[src/rtl/jk_mod_counter_pkg.sv]
// jk_mod_counter_pkg: shared direction encodings and width helper for counter tiles
package jk_mod_counter_pkg;
  localparam logic CNT_UP   = 1'b1;
  localparam logic CNT_DOWN = 1'b0;
  function automatic int clog2(input int v);
    int r;
    r = 0;
    while ((1 << r) < v) r++;
    return r;
  endfunction
endpackage

[src/rtl/jk_mod_counter_if.sv]
// jk_mod_counter_if: control and status bundle of one counter tile
interface jk_mod_counter_if #(parameter int WIDTH = 4);
  logic             count_enable;
  logic             up_down;
  logic             sync_clear;
  logic             load;
  logic [WIDTH-1:0] load_value;
  logic [WIDTH-1:0] Q;
  logic             terminal_count;
  logic             wrap;
  modport master(output count_enable, up_down, sync_clear, load, load_value,
                 input Q, terminal_count, wrap);
  modport slave(input count_enable, up_down, sync_clear, load, load_value,
                output Q, terminal_count, wrap);
endinterface

[src/rtl/jk_mod_counter_jk_ff.sv]
// jk_ff: JK flip-flop with asynchronous active-low clear
module jk_ff (
  input  logic j,
  input  logic k,
  input  logic clear,
  input  logic clock,
  output logic q,
  output logic qb
);
  // hold, set, reset or toggle on each rising edge
  always_ff @(posedge clock or negedge clear)
    if (!clear) q <= 1'b0;
    else        q <= (j & k) ? ~q : j ? 1'b1 : k ? 1'b0 : q;
  assign qb = ~q;
endmodule

[src/rtl/jk_mod_counter.sv]
// jk_mod_counter: up/down modulo-N counter tile built from JK flip-flops
module jk_mod_counter
  import jk_mod_counter_pkg::*;
#(
  parameter int WIDTH   = 4,
  parameter int MODULUS = 16
) (
  input logic              clock,
  input logic              clear,
  jk_mod_counter_if.slave  bus
);
  localparam logic [WIDTH-1:0] LP_MAX = WIDTH'(MODULUS - 1);
  localparam logic [WIDTH:0]   LP_MOD = (WIDTH + 1)'(MODULUS);
  localparam logic [WIDTH-1:0] LP_ONE = WIDTH'(1);
  logic [WIDTH-1:0] w_q;
  logic [WIDTH-1:0] w_qb;
  logic [WIDTH-1:0] w_next;
  logic             w_up;
  logic             w_tc;
  logic             r_wrap;
  assign w_up = (bus.up_down == CNT_UP);
  // A wrap happens exactly when this tile is at its terminal value and stepping,
  // so the cascade enable doubles as the next-state of the wrap flop.
  assign w_tc = bus.count_enable & ~bus.sync_clear & ~bus.load &
                (w_up ? (w_q == LP_MAX) : (w_q == '0));
  // next count: clear, then saturating load, then step (out-of-range recovers to 0), else hold
  always_comb
    w_next = bus.sync_clear   ? '0 :
             bus.load         ? (({1'b0, bus.load_value} >= LP_MOD) ? LP_MAX : bus.load_value) :
             bus.count_enable ? ((w_q > LP_MAX) ? '0 :
                                 w_up ? ((w_q == LP_MAX) ? '0 : w_q + LP_ONE) :
                                        ((w_q == '0) ? LP_MAX : w_q - LP_ONE)) :
             w_q;
  for (genvar i = 0; i < WIDTH; i++) begin : g_bit
    jk_ff u_ff (
      .j     (w_next[i] & w_qb[i]),
      .k     (~w_next[i] & w_q[i]),
      .clear (clear),
      .clock (clock),
      .q     (w_q[i]),
      .qb    (w_qb[i])
    );
  end
  // one-cycle wrap pulse aligned with Q showing the wrapped value
  always_ff @(posedge clock or negedge clear)
    if (!clear) r_wrap <= 1'b0;
    else        r_wrap <= w_tc;
  assign bus.Q              = w_q;
  assign bus.terminal_count = w_tc;
  assign bus.wrap           = r_wrap;
endmodule

[src/flat_wrapper.sv]
// flat-port wrapper written by rule: the top's interface ports become plain ports
module jk_mod_counter_flat import jk_mod_counter_pkg::*;
#(
  parameter int WIDTH   = 4,
  parameter int MODULUS = 16
)
  (clock, clear, bus_count_enable, bus_up_down, bus_sync_clear, bus_load, bus_load_value, bus_Q, bus_terminal_count, bus_wrap);
  jk_mod_counter_if #(.WIDTH(WIDTH)) bus_i ();
  input logic clock;
  input logic clear;
  input wire logic [$bits(bus_i.count_enable)-1:0] bus_count_enable;
  input wire logic [$bits(bus_i.up_down)-1:0] bus_up_down;
  input wire logic [$bits(bus_i.sync_clear)-1:0] bus_sync_clear;
  input wire logic [$bits(bus_i.load)-1:0] bus_load;
  input wire logic [$bits(bus_i.load_value)-1:0] bus_load_value;
  output wire logic [$bits(bus_i.Q)-1:0] bus_Q;
  output wire logic [$bits(bus_i.terminal_count)-1:0] bus_terminal_count;
  output wire logic [$bits(bus_i.wrap)-1:0] bus_wrap;
  assign bus_i.count_enable = bus_count_enable;
  assign bus_i.up_down = bus_up_down;
  assign bus_i.sync_clear = bus_sync_clear;
  assign bus_i.load = bus_load;
  assign bus_i.load_value = bus_load_value;
  assign bus_Q = bus_i.Q;
  assign bus_terminal_count = bus_i.terminal_count;
  assign bus_wrap = bus_i.wrap;
  jk_mod_counter #(.WIDTH(WIDTH), .MODULUS(MODULUS)) u_core (.clock(clock), .clear(clear), .bus(bus_i));
endmodule
[config.mk]
export PLATFORM = ihp-sg13g2
export DESIGN_NAME = jk_mod_counter_flat
export DESIGN_NICKNAME = d
export VERILOG_FILES = /design/src/rtl/jk_mod_counter_pkg.sv /design/src/rtl/jk_mod_counter_if.sv /design/src/rtl/jk_mod_counter_jk_ff.sv /design/src/rtl/jk_mod_counter.sv /design/src/flat_wrapper.sv
export SDC_FILE = /design/constraint.sdc
export NUM_CORES = 1
export LEC_CHECK = 0
export BUFFER_PORTS_ARGS = -buffer_cell sg13g2_buf_4
export CORE_AREA = 20 20 83 86
export CTS_CLUSTER_DIAMETER = 50
export DETAILED_ROUTE_END_ITERATION = 6
export DIE_AREA = 0 0 103 106
export PLACE_DENSITY = 0.45
export SLEW_MARGIN = 20
export SYNTH_ARGS = -nofsm -noshare
export SYNTH_HDL_FRONTEND = slang
export SYNTH_HIERARCHICAL = 1
export SYNTH_SLANG_ARGS = --single-unit
[constraint.sdc]
create_clock -name clock -period 1.22 [get_ports clock]
set_input_delay 0.122 -clock clock [delete_from_list [all_inputs] [get_ports clock]]
set_output_delay 0.122 -clock clock [all_outputs]
set_load 0.005 [all_outputs]
==> results of run 1 <==
[Yosys cell counts]
cell and instances:
inv_1 10, a21oi_1 8, dfrbpq_1 5, nand2_1 5, o21ai_1 5, a21oi_2 4
nor2_2 4, and2_1 3, nor3_1 3, xor2_1 3, nor2b_1 2, xnor2_1 2
and3_1 1, and4_2 1, buf_2 1, inv_2 1, nand2b_1 1, nor2_1 1
nor4_1 1, nor4_2 1
[layer usage]
metal   vias to the layer above  share of wire  global-route usage
Metal2                      187           0.45              0.0602
Metal5                        -              0                   0
Metal4                        0          0.043                   0
Metal1                      250              -                   -
Metal3                       22           0.51              0.0428
[power groups by stage]
| stage | clock [mW] | combinational [mW] | sequential [mW] |
|---|---|---|---|
| floorplan | 0 | 0.217 | 0.410 |
| global placement | 0 | 0.391 | 0.393 |
| detailed placement | 0 | 0.393 | 0.398 |
| CTS | 0.102 | 0.397 | 0.394 |
| global route | 0.116 | 0.441 | 0.409 |
| finish | 0.0985 | 0.394 | 0.395 |
[registers in the layout, summed over array words and instances (netlist names)]
name and cells:
u_core/bus.wrap 1, u_core/g_bit.u_ff/q 4
[how the worst max path moves through the flow]
stage                                start                endpoint  cells past startpoint
global route        u_core/g_bit[0].u_ff/q      bus_terminal_count                      5
floorplan           u_core/g_bit[0].u_ff/q  u_core/g_bit[3].u_ff/q                      6
finish              u_core/g_bit[0].u_ff/q      bus_terminal_count                      5
global placement    u_core/g_bit[2].u_ff/q  u_core/g_bit[3].u_ff/q                      6
CTS                 u_core/g_bit[2].u_ff/q      bus_terminal_count                      4
detailed placement  u_core/g_bit[2].u_ff/q  u_core/g_bit[3].u_ff/q                      6
[through the flow]
stage | std cells | total power [mW] | hold slack (ps) | util
after floorplan | 62 | 0.626 | 196 | -
after global placement | 79 | 0.784 | 314 | 0.272
after detailed placement | 79 | 0.791 | 314 | 0.272
after CTS | 83 | 0.893 | 159 | 0.280
after global routing | 84 | 0.966 | 142 | 0.285
final | 84 | 0.888 | 149 | 0.285
[kinds of logic (layout without fill, tap and decap cells)]
logic type / after synthesis / count (layout) / synth area share
XOR/XNOR: 5 / 5 / 0.0913
buffers and inverters: 12 / 34 / 0.0890
AO/OA/AOI/OAI: 17 / 17 / 0.221
flip-flops: 5 / 5 / 0.308
AND/OR/NAND/NOR: 23 / 23 / 0.290
[repair_timing]
| item | in CTS | in global routing |
|---|---|---|
| resized for setup | 0 | 2 |
| setup buffers | 0 | 1 |
| endpoints found under the setup margin | 0 | 1 |
[layout make-up]
type                       count  area [um2]
sequential                     5         247
timing repair buffer          19         247
clock buffer                   3        27.2
multi-input combinational     45         486
clock inverter                 1        5.44
fill                         268        2700
inverter                      11        61.7
[critical path, delay by kind of cell (launching register included)]
kind / cells / cell delay, ps
and+or+nand+nor: 3 / 420
DFF: 1 / 240
buffers and inverters: 1 / 120
AOI/OAI and AO/OA: 1 / 40
==> results.cfg, run 1 <==
[outcome]
run_status = complete, no violations

[clocking]
cts.sinks = 5
clock_latency_ps = 150
cts_max_level = 1
hold_buffers = 0
numCtsBuffers = 3
cts.root.buffer_cell = buf_2
clkTransAtPathRegs_ps = 40
clock_path_buffers = 2
cts_tree = done

[timing]
setup_slack_ps = 139
period_share = 0.886
drv_fanout = 0
slew_viol_final = 0
hold_violations = 0
setup_viol_count_final = 0
finalSetupTns_ps = 0
slew_headroom = 0.931
skew_ps = 5.18
finalCriticalPeriod_ps = 1080
tightest_slew_ps = 172
clock.fmax_mhz = 925
rsz0062_at_grt = no

[route]
viasPerCell = 5.46
vias = 459
drcViolationCount = 0
wl_metal3_um = 906
drtAntennaViolNets = 0
drt-initial-drc-count = 12
routed_wl_mm = 1.79
wl_metal2_um = 808
first_pass_iters = 4
wl_per_cell_um = 21.3
wl_metal4_um = 77

[critical_path]
r2r-start = u_core/g_bit[0].u_ff/q
path_max_fanout = 6
reg2reg_depth = 6
cp-start-kind = register
path_cells = nor4_2 > and2_1 > a21oi_1 > nor3_2 > buf_4
worstSetupPathType = reg2out
slowest_stage = dfrbpq_1
r2r_slack_ps = 210
crit-reg2reg-capture = u_core/g_bit[0].u_ff/q
critPathCaptureType = primary output
slowest_delay_ps = 240
worstPathRequired_ps = 1100
arrival_ps = 960

[logic_synthesis]
syn_nets = 72
synth_cell_types = 20
yosys_register_bits = 5
synth_cells = 62
avgSynthCellArea_um2 = 12.8
synth_area_um2 = 795
synth_top_area_share = 0.308
yosys.area.top_type = dfrbpq_1
ys_seq_area_frac = 0.308
yosys_warnings = 8
synthTopCellsByArea = dfrbpq_1 (31%), a21oi_1 (9.1%), a21oi_2 (7.3%), inv_1 (6.8%), o21ai_1 (5.7%)

[cells_and_area]
n_antenna_cell = 0
final_common_cell = buf_4
mostFrequentLayoutCells = buf_4 (15), inv_1 (11), a21oi_1 (8)
nets = 95
fin_area_mm2 = 0.00107
drive_gt1_frac = 0.369
areaGrowthSynthToFinish_pct = 35.2

[grt]
overflow = 0
antenna_found_initial = 0
first_global_vias = 447
grt_pass1_wl_mm = 2.84
track_usage = 0.0251
grt_max_degree = 9

[power_and_ir_drop]
intPower_uw = 582
switching_share = 0.344
power_frac_comb = 0.444
seqPwrFrac = 0.445
leakagePower_nw = 174
vdd_ir_drop_max_mv = 1.95
clockPowerShare = 0.111
switchingPower_uw = 306
powerDensity_mw_per_mm2 = 827

[hold_path]
hold_class = in2reg
min_delay_path_depth = 2
worstHoldStart = bus_sync_clear
min_to = u_core/bus.wrap

[die]
core_area_mm2 = 0.00377
io_pins = 16
taps = 0
rows = 16
die_y_um = 106
dieArea_mm2 = 0.0109
die_w_um = 103
start_util = 0.211

[placement]
dp_slack_ps = 206
dp_hpwl_mm = 1.42
port_buffers = 15
placed_cell_area_mm2 = 0.00103
routabilityCongestion = 0.486

[run]
maxCapViolations = 0
Note: power is estimated with default switching activity, not from simulation.
==> run 2, diff against run 1 <==
Clock period 1.22 ns to 1.2 ns, I/O delays scaled along.
==> results.cfg, run 2 (same netlist as run 1, synthesis figures left out) <==
[critical_path]
worstSetupPathType = reg2out
arrival_ps = 1000
r2r-start = u_core/g_bit[0].u_ff/q
critPathCaptureType = primary output
path_max_fanout = 6
r2r_slack_ps = 170
worstPathRequired_ps = 1080
cp-start-kind = register
crit-reg2reg-capture = u_core/g_bit[3].u_ff/q
reg2reg_depth = 7

[power_and_ir_drop]
powerDensity_mw_per_mm2 = 840
leakagePower_nw = 173
vdd_ir_drop_max_mv = 2.69
power_uw = 896

[timing]
tightest_slew_ps = 181
hold_violations = 0
slew_headroom = 0.928
hold_slack_ps = 147
drv_fanout = 0
finalCriticalPeriod_ps = 1120
period_share = 0.934
setup_viol_count_final = 0
clock.fmax_mhz = 892
skew_ps = 7.47
slew_viol_final = 0

[cells_and_area]
n_antenna_cell = 0
mostFrequentLayoutCells = buf_4 (15), inv_1 (11), a21oi_1 (8)
fin_area_mm2 = 0.00107
multi_input_comb_area_um2 = 479
drive_gt1_frac = 0.357
final_util = 0.283
nets = 95
fill_cells = 269
top_register = u_core/g_bit.u_ff/q
areaGrowthSynthToFinish_pct = 34.2
seq_area_um2 = 247
largest_reg_flops = 4
final_common_cell = buf_4

[grt]
overflow = 0
first_global_vias = 473
grt_pass1_wl_mm = 2.97
grt_max_degree = 9
track_usage = 0.0251
antenna_found_initial = 0

[clocking]
clock_path_buffers = 2
clkTransAtPathRegs_ps = 40
numCtsBuffers = 3
cts.sinks = 5
hold_buffers = 0
cts.root.buffer_cell = buf_2
cts_max_level = 1
clock_latency_ps = 150
cts_tree = done

[die]
die_y_um = 106
taps = 0
die_w_um = 103
start_util = 0.211
rows = 16
io_pins = 16
core_area_mm2 = 0.00377
dieArea_mm2 = 0.0109

[route]
routed_wl_mm = 1.75
drcViolationCount = 0
vias = 440
drtAntennaViolNets = 0
viasPerCell = 5.24
first_pass_iters = 4
drt-initial-drc-count = 25
wl_per_cell_um = 20.9

[hold_path]
worstHoldStart = bus_sync_clear
min_to = u_core/bus.wrap
min_delay_path_depth = 2
hold_class = in2reg

[outcome]
run_status = complete, no violations

[placement]
placed_cell_area_mm2 = 0.00103
routabilityCongestion = 0.490
port_buffers = 15
dp_hpwl_mm = 1.42

[run]
maxCapViolations = 0
-- run 2: metrics by stage --
| stage | setup TNS [ps] | cells | setup slack [ps] |
|---|---|---|---|
| 6_report | 0 | 84 | 79.5 |
| 5_1_grt | -12.7 | 84 | -12.7 |
| 3_3_place_gp | 0 | 79 | 219 |
| 2_1_floorplan | 0 | 62 | 219 |
| 3_5_place_dp | 0 | 79 | 177 |
| 4_1_cts | 0 | 83 | 40.8 |
-- run 2: what timing repair did --
action                     4_1_cts  5_1_grt
setup buffers                    0        1
setup endpoints to repair        0        1
resized for setup                0        1
-- run 2: worst max-delay path: stages, from the launching register on --
cell	delay [ps]
dfrbpq_1	230
nor4_2	200
and2_1	130
a21oi_1	30
nor3_1	130
buf_4	130
-- run 2: final cells by class --
class | instances | share of cell area
multi-input combinational | 45 | 0.449
sequential | 5 | 0.231
timing repair buffer | 19 | 0.231
inverter | 11 | 0.0578
clock buffer | 3 | 0.0255
clock inverter | 1 | 0.00510
-- run 2: metal layers --
layer / track usage / vias to the layer above / routed length, um
Metal2: 0.0575 / 187 / 813
Metal4: 0 / 0 / 10
Metal3: 0.0448 / 4 / 930
Metal5: 0 / - / 0
Metal1: - / 249 / -
-- run 2: power breakdown --
group	switching [mW]	internal, mW	total (mW)
combinational	0.183	0.215	0.398
sequential	0.0760	0.326	0.402
clock	0.0454	0.0516	0.0971
total	0.304	0.592	0.896
-- run 2: worst max-delay path by stage --
stage / to / depth (start not counted) / startpoint / slack, ps
2_1_floorplan: u_core/g_bit[3].u_ff/q / 6 / u_core/g_bit[0].u_ff/q / 220
3_3_place_gp: u_core/g_bit[3].u_ff/q / 6 / u_core/g_bit[2].u_ff/q / 220
3_5_place_dp: u_core/g_bit[3].u_ff/q / 6 / u_core/g_bit[2].u_ff/q / 180
4_1_cts: bus_terminal_count / 4 / u_core/g_bit[2].u_ff/q / 40
5_1_grt: bus_terminal_count / 5 / u_core/g_bit[0].u_ff/q / -10
6_report: bus_terminal_count / 5 / u_core/g_bit[0].u_ff/q / 80
==> run 3, diff against run 2 <==
Settings changed: BUFFER_PORTS_ARGS -buffer_cell sg13g2_buf_4 to -buffer_cell sg13g2_buf_1, SETUP_SLACK_MARGIN set to 0.15.
==> results.cfg, run 3 (same netlist as run 1, synthesis figures left out) <==
[critical_path]
slowest_delay_ps = 220
slowest_stage = dfrbpq_1
reg2reg_depth = 7
worstPathRequired_ps = 1080
path_max_fanout = 5
worstSetupPathType = reg2out
arrival_ps = 850
cp-start-kind = register
critPathCaptureType = primary output
crit_family = simple AND/OR/NAND/NOR gates
critPathBufInv = 1
path_cells = and4_2 > a21oi_1 > nor3_2 > buf_1
cp.depth = 4

[power_and_ir_drop]
power_uw = 865
switchingPower_uw = 311
power_frac_comb = 0.431
switching_share = 0.360
powerDensity_mw_per_mm2 = 881
leakagePower_nw = 174
seqPwrFrac = 0.456
clockPowerShare = 0.113
intPower_uw = 554
vdd_ir_drop_max_mv = 6.25

[run]
maxCapViolations = 0

[placement]
placed_cell_area_um2 = 916
dp_hpwl_mm = 1.42
routabilityCongestion = 0.486
port_buffers = 15

[cells_and_area]
drive_gt1_frac = 0.198
fill_cells = 284
final_common_cell = buf_1
multi_input_comb_area_um2 = 486
mostFrequentLayoutCells = buf_1 (21), inv_1 (11), a21oi_1 (8)
fin_area_um2 = 982
n_antenna_cell = 0
nets = 97
seq_area_um2 = 249
top_register = u_core/g_bit.u_ff/q
final_util = 0.260
areaGrowthSynthToFinish_pct = 23.5
largest_reg_flops = 4

[timing]
finalSetupTns_ps = 0
clock.fmax_mhz = 1030
finalCriticalPeriod_ps = 974
rsz0062_at_grt = no
drv_fanout = 0
tightest_slew_ps = 168
period_share = 0.812
setup_viol_count_final = 0
slew_viol_final = 0
hold_violations = 0
slew_headroom = 0.933
skew_ps = 9.05

[grt]
grt_max_degree = 9
grt_pass1_wl_mm = 2.98
overflow = 0
antenna_found_initial = 0
first_global_vias = 464
track_usage = 0.0250

[clocking]
clkTransAtPathRegs_ps = 50
cts.sinks = 5
clock_path_buffers = 2
numCtsBuffers = 3
clock_latency_ps = 150
hold_buffers = 0
cts_max_level = 1
cts.root.buffer_cell = buf_2
cts_tree = done

[die]
die_y_um = 106
start_util = 0.211
dieArea_mm2 = 0.0109
die_w_um = 103
taps = 0
rows = 16
core_area_mm2 = 0.00377
io_pins = 16

[route]
wl_per_cell_um = 20.7
drt-initial-drc-count = 9
wl_metal4_um = 20
first_pass_iters = 4
wl_metal2_um = 855
viasPerCell = 5.26
wl_metal3_um = 902
routed.top_layer = Metal4
drtAntennaViolNets = 0
vias = 452
drcViolationCount = 0
routed_wl_mm = 1.78

[hold_path]
hold_class = in2reg
min_delay_path_depth = 2

[outcome]
run_status = complete, no violations
-- run 3: final cells by class --
cell class,instances,share of cell area
clock buffer,3,0.0277
sequential,5,0.253
timing repair buffer,21,0.155
multi-input combinational,45,0.495
clock inverter,1,0.00555
inverter,11,0.0628
-- run 3: per-layer routing --
layer | up-vias | GRT usage
Metal1 | 253 | -
Metal2 | 192 | 0.0575
Metal3 | 7 | 0.0444
Metal4 | 0 | 0
Metal5 | - | 0
-- run 3: final timing paths --
path | from | to | slack, ps
worst max-delay path | u_core/g_bit[1].u_ff/q | bus_terminal_count | 230
worst min-delay path | bus_sync_clear | u_core/bus.wrap | 220
worst max register to register | u_core/g_bit[1].u_ff/q | u_core/g_bit[3].u_ff/q | 230
worst min register to register | u_core/g_bit[3].u_ff/q | u_core/g_bit[3].u_ff/q | 360
max in group asynchronous | clear | u_core/g_bit[1].u_ff/q | 900
min in group asynchronous | clear | u_core/g_bit[0].u_ff/q | 270
-- run 3: worst register-to-register path, stage by stage, from the launching register on --
cell,delay [ps]
dfrbpq_1,210
nor4_2,160
buf_1,110
o21ai_1,80
xnor2_1,100
a21oi_1,100
nor2_2,50
a21oi_2,50
-- run 3: repair_timing --
item,CTS,global route
endpoints found under the setup margin,1,1
resized for setup,2,1
pin swaps,1,0
setup buffers,1,2
hold endpoints to repair,0,0
-- run 3: per-stage QoR --
| step | setup slack [ps] | hold WS [ps] | std cells |
|---|---|---|---|
| 5_1_grt | 157 | 230 | 86 |
| 3_3_place_gp | 226 | 347 | 79 |
| 4_1_cts | 165 | 219 | 84 |
| 6_report | 226 | 223 | 86 |
| 2_1_floorplan | 219 | 194 | 62 |
| 3_5_place_dp | 190 | 341 | 79 |
-- run 3: power groups by stage --
stage | sequential [mW] | combinational (mW) | clock [mW]
6_report | 0.394 | 0.373 | 0.0977
5_1_grt | 0.405 | 0.426 | 0.106
4_1_cts | 0.404 | 0.353 | 0.0996
3_5_place_dp | 0.402 | 0.346 | 0
3_3_place_gp | 0.398 | 0.342 | 0
2_1_floorplan | 0.417 | 0.220 | 0
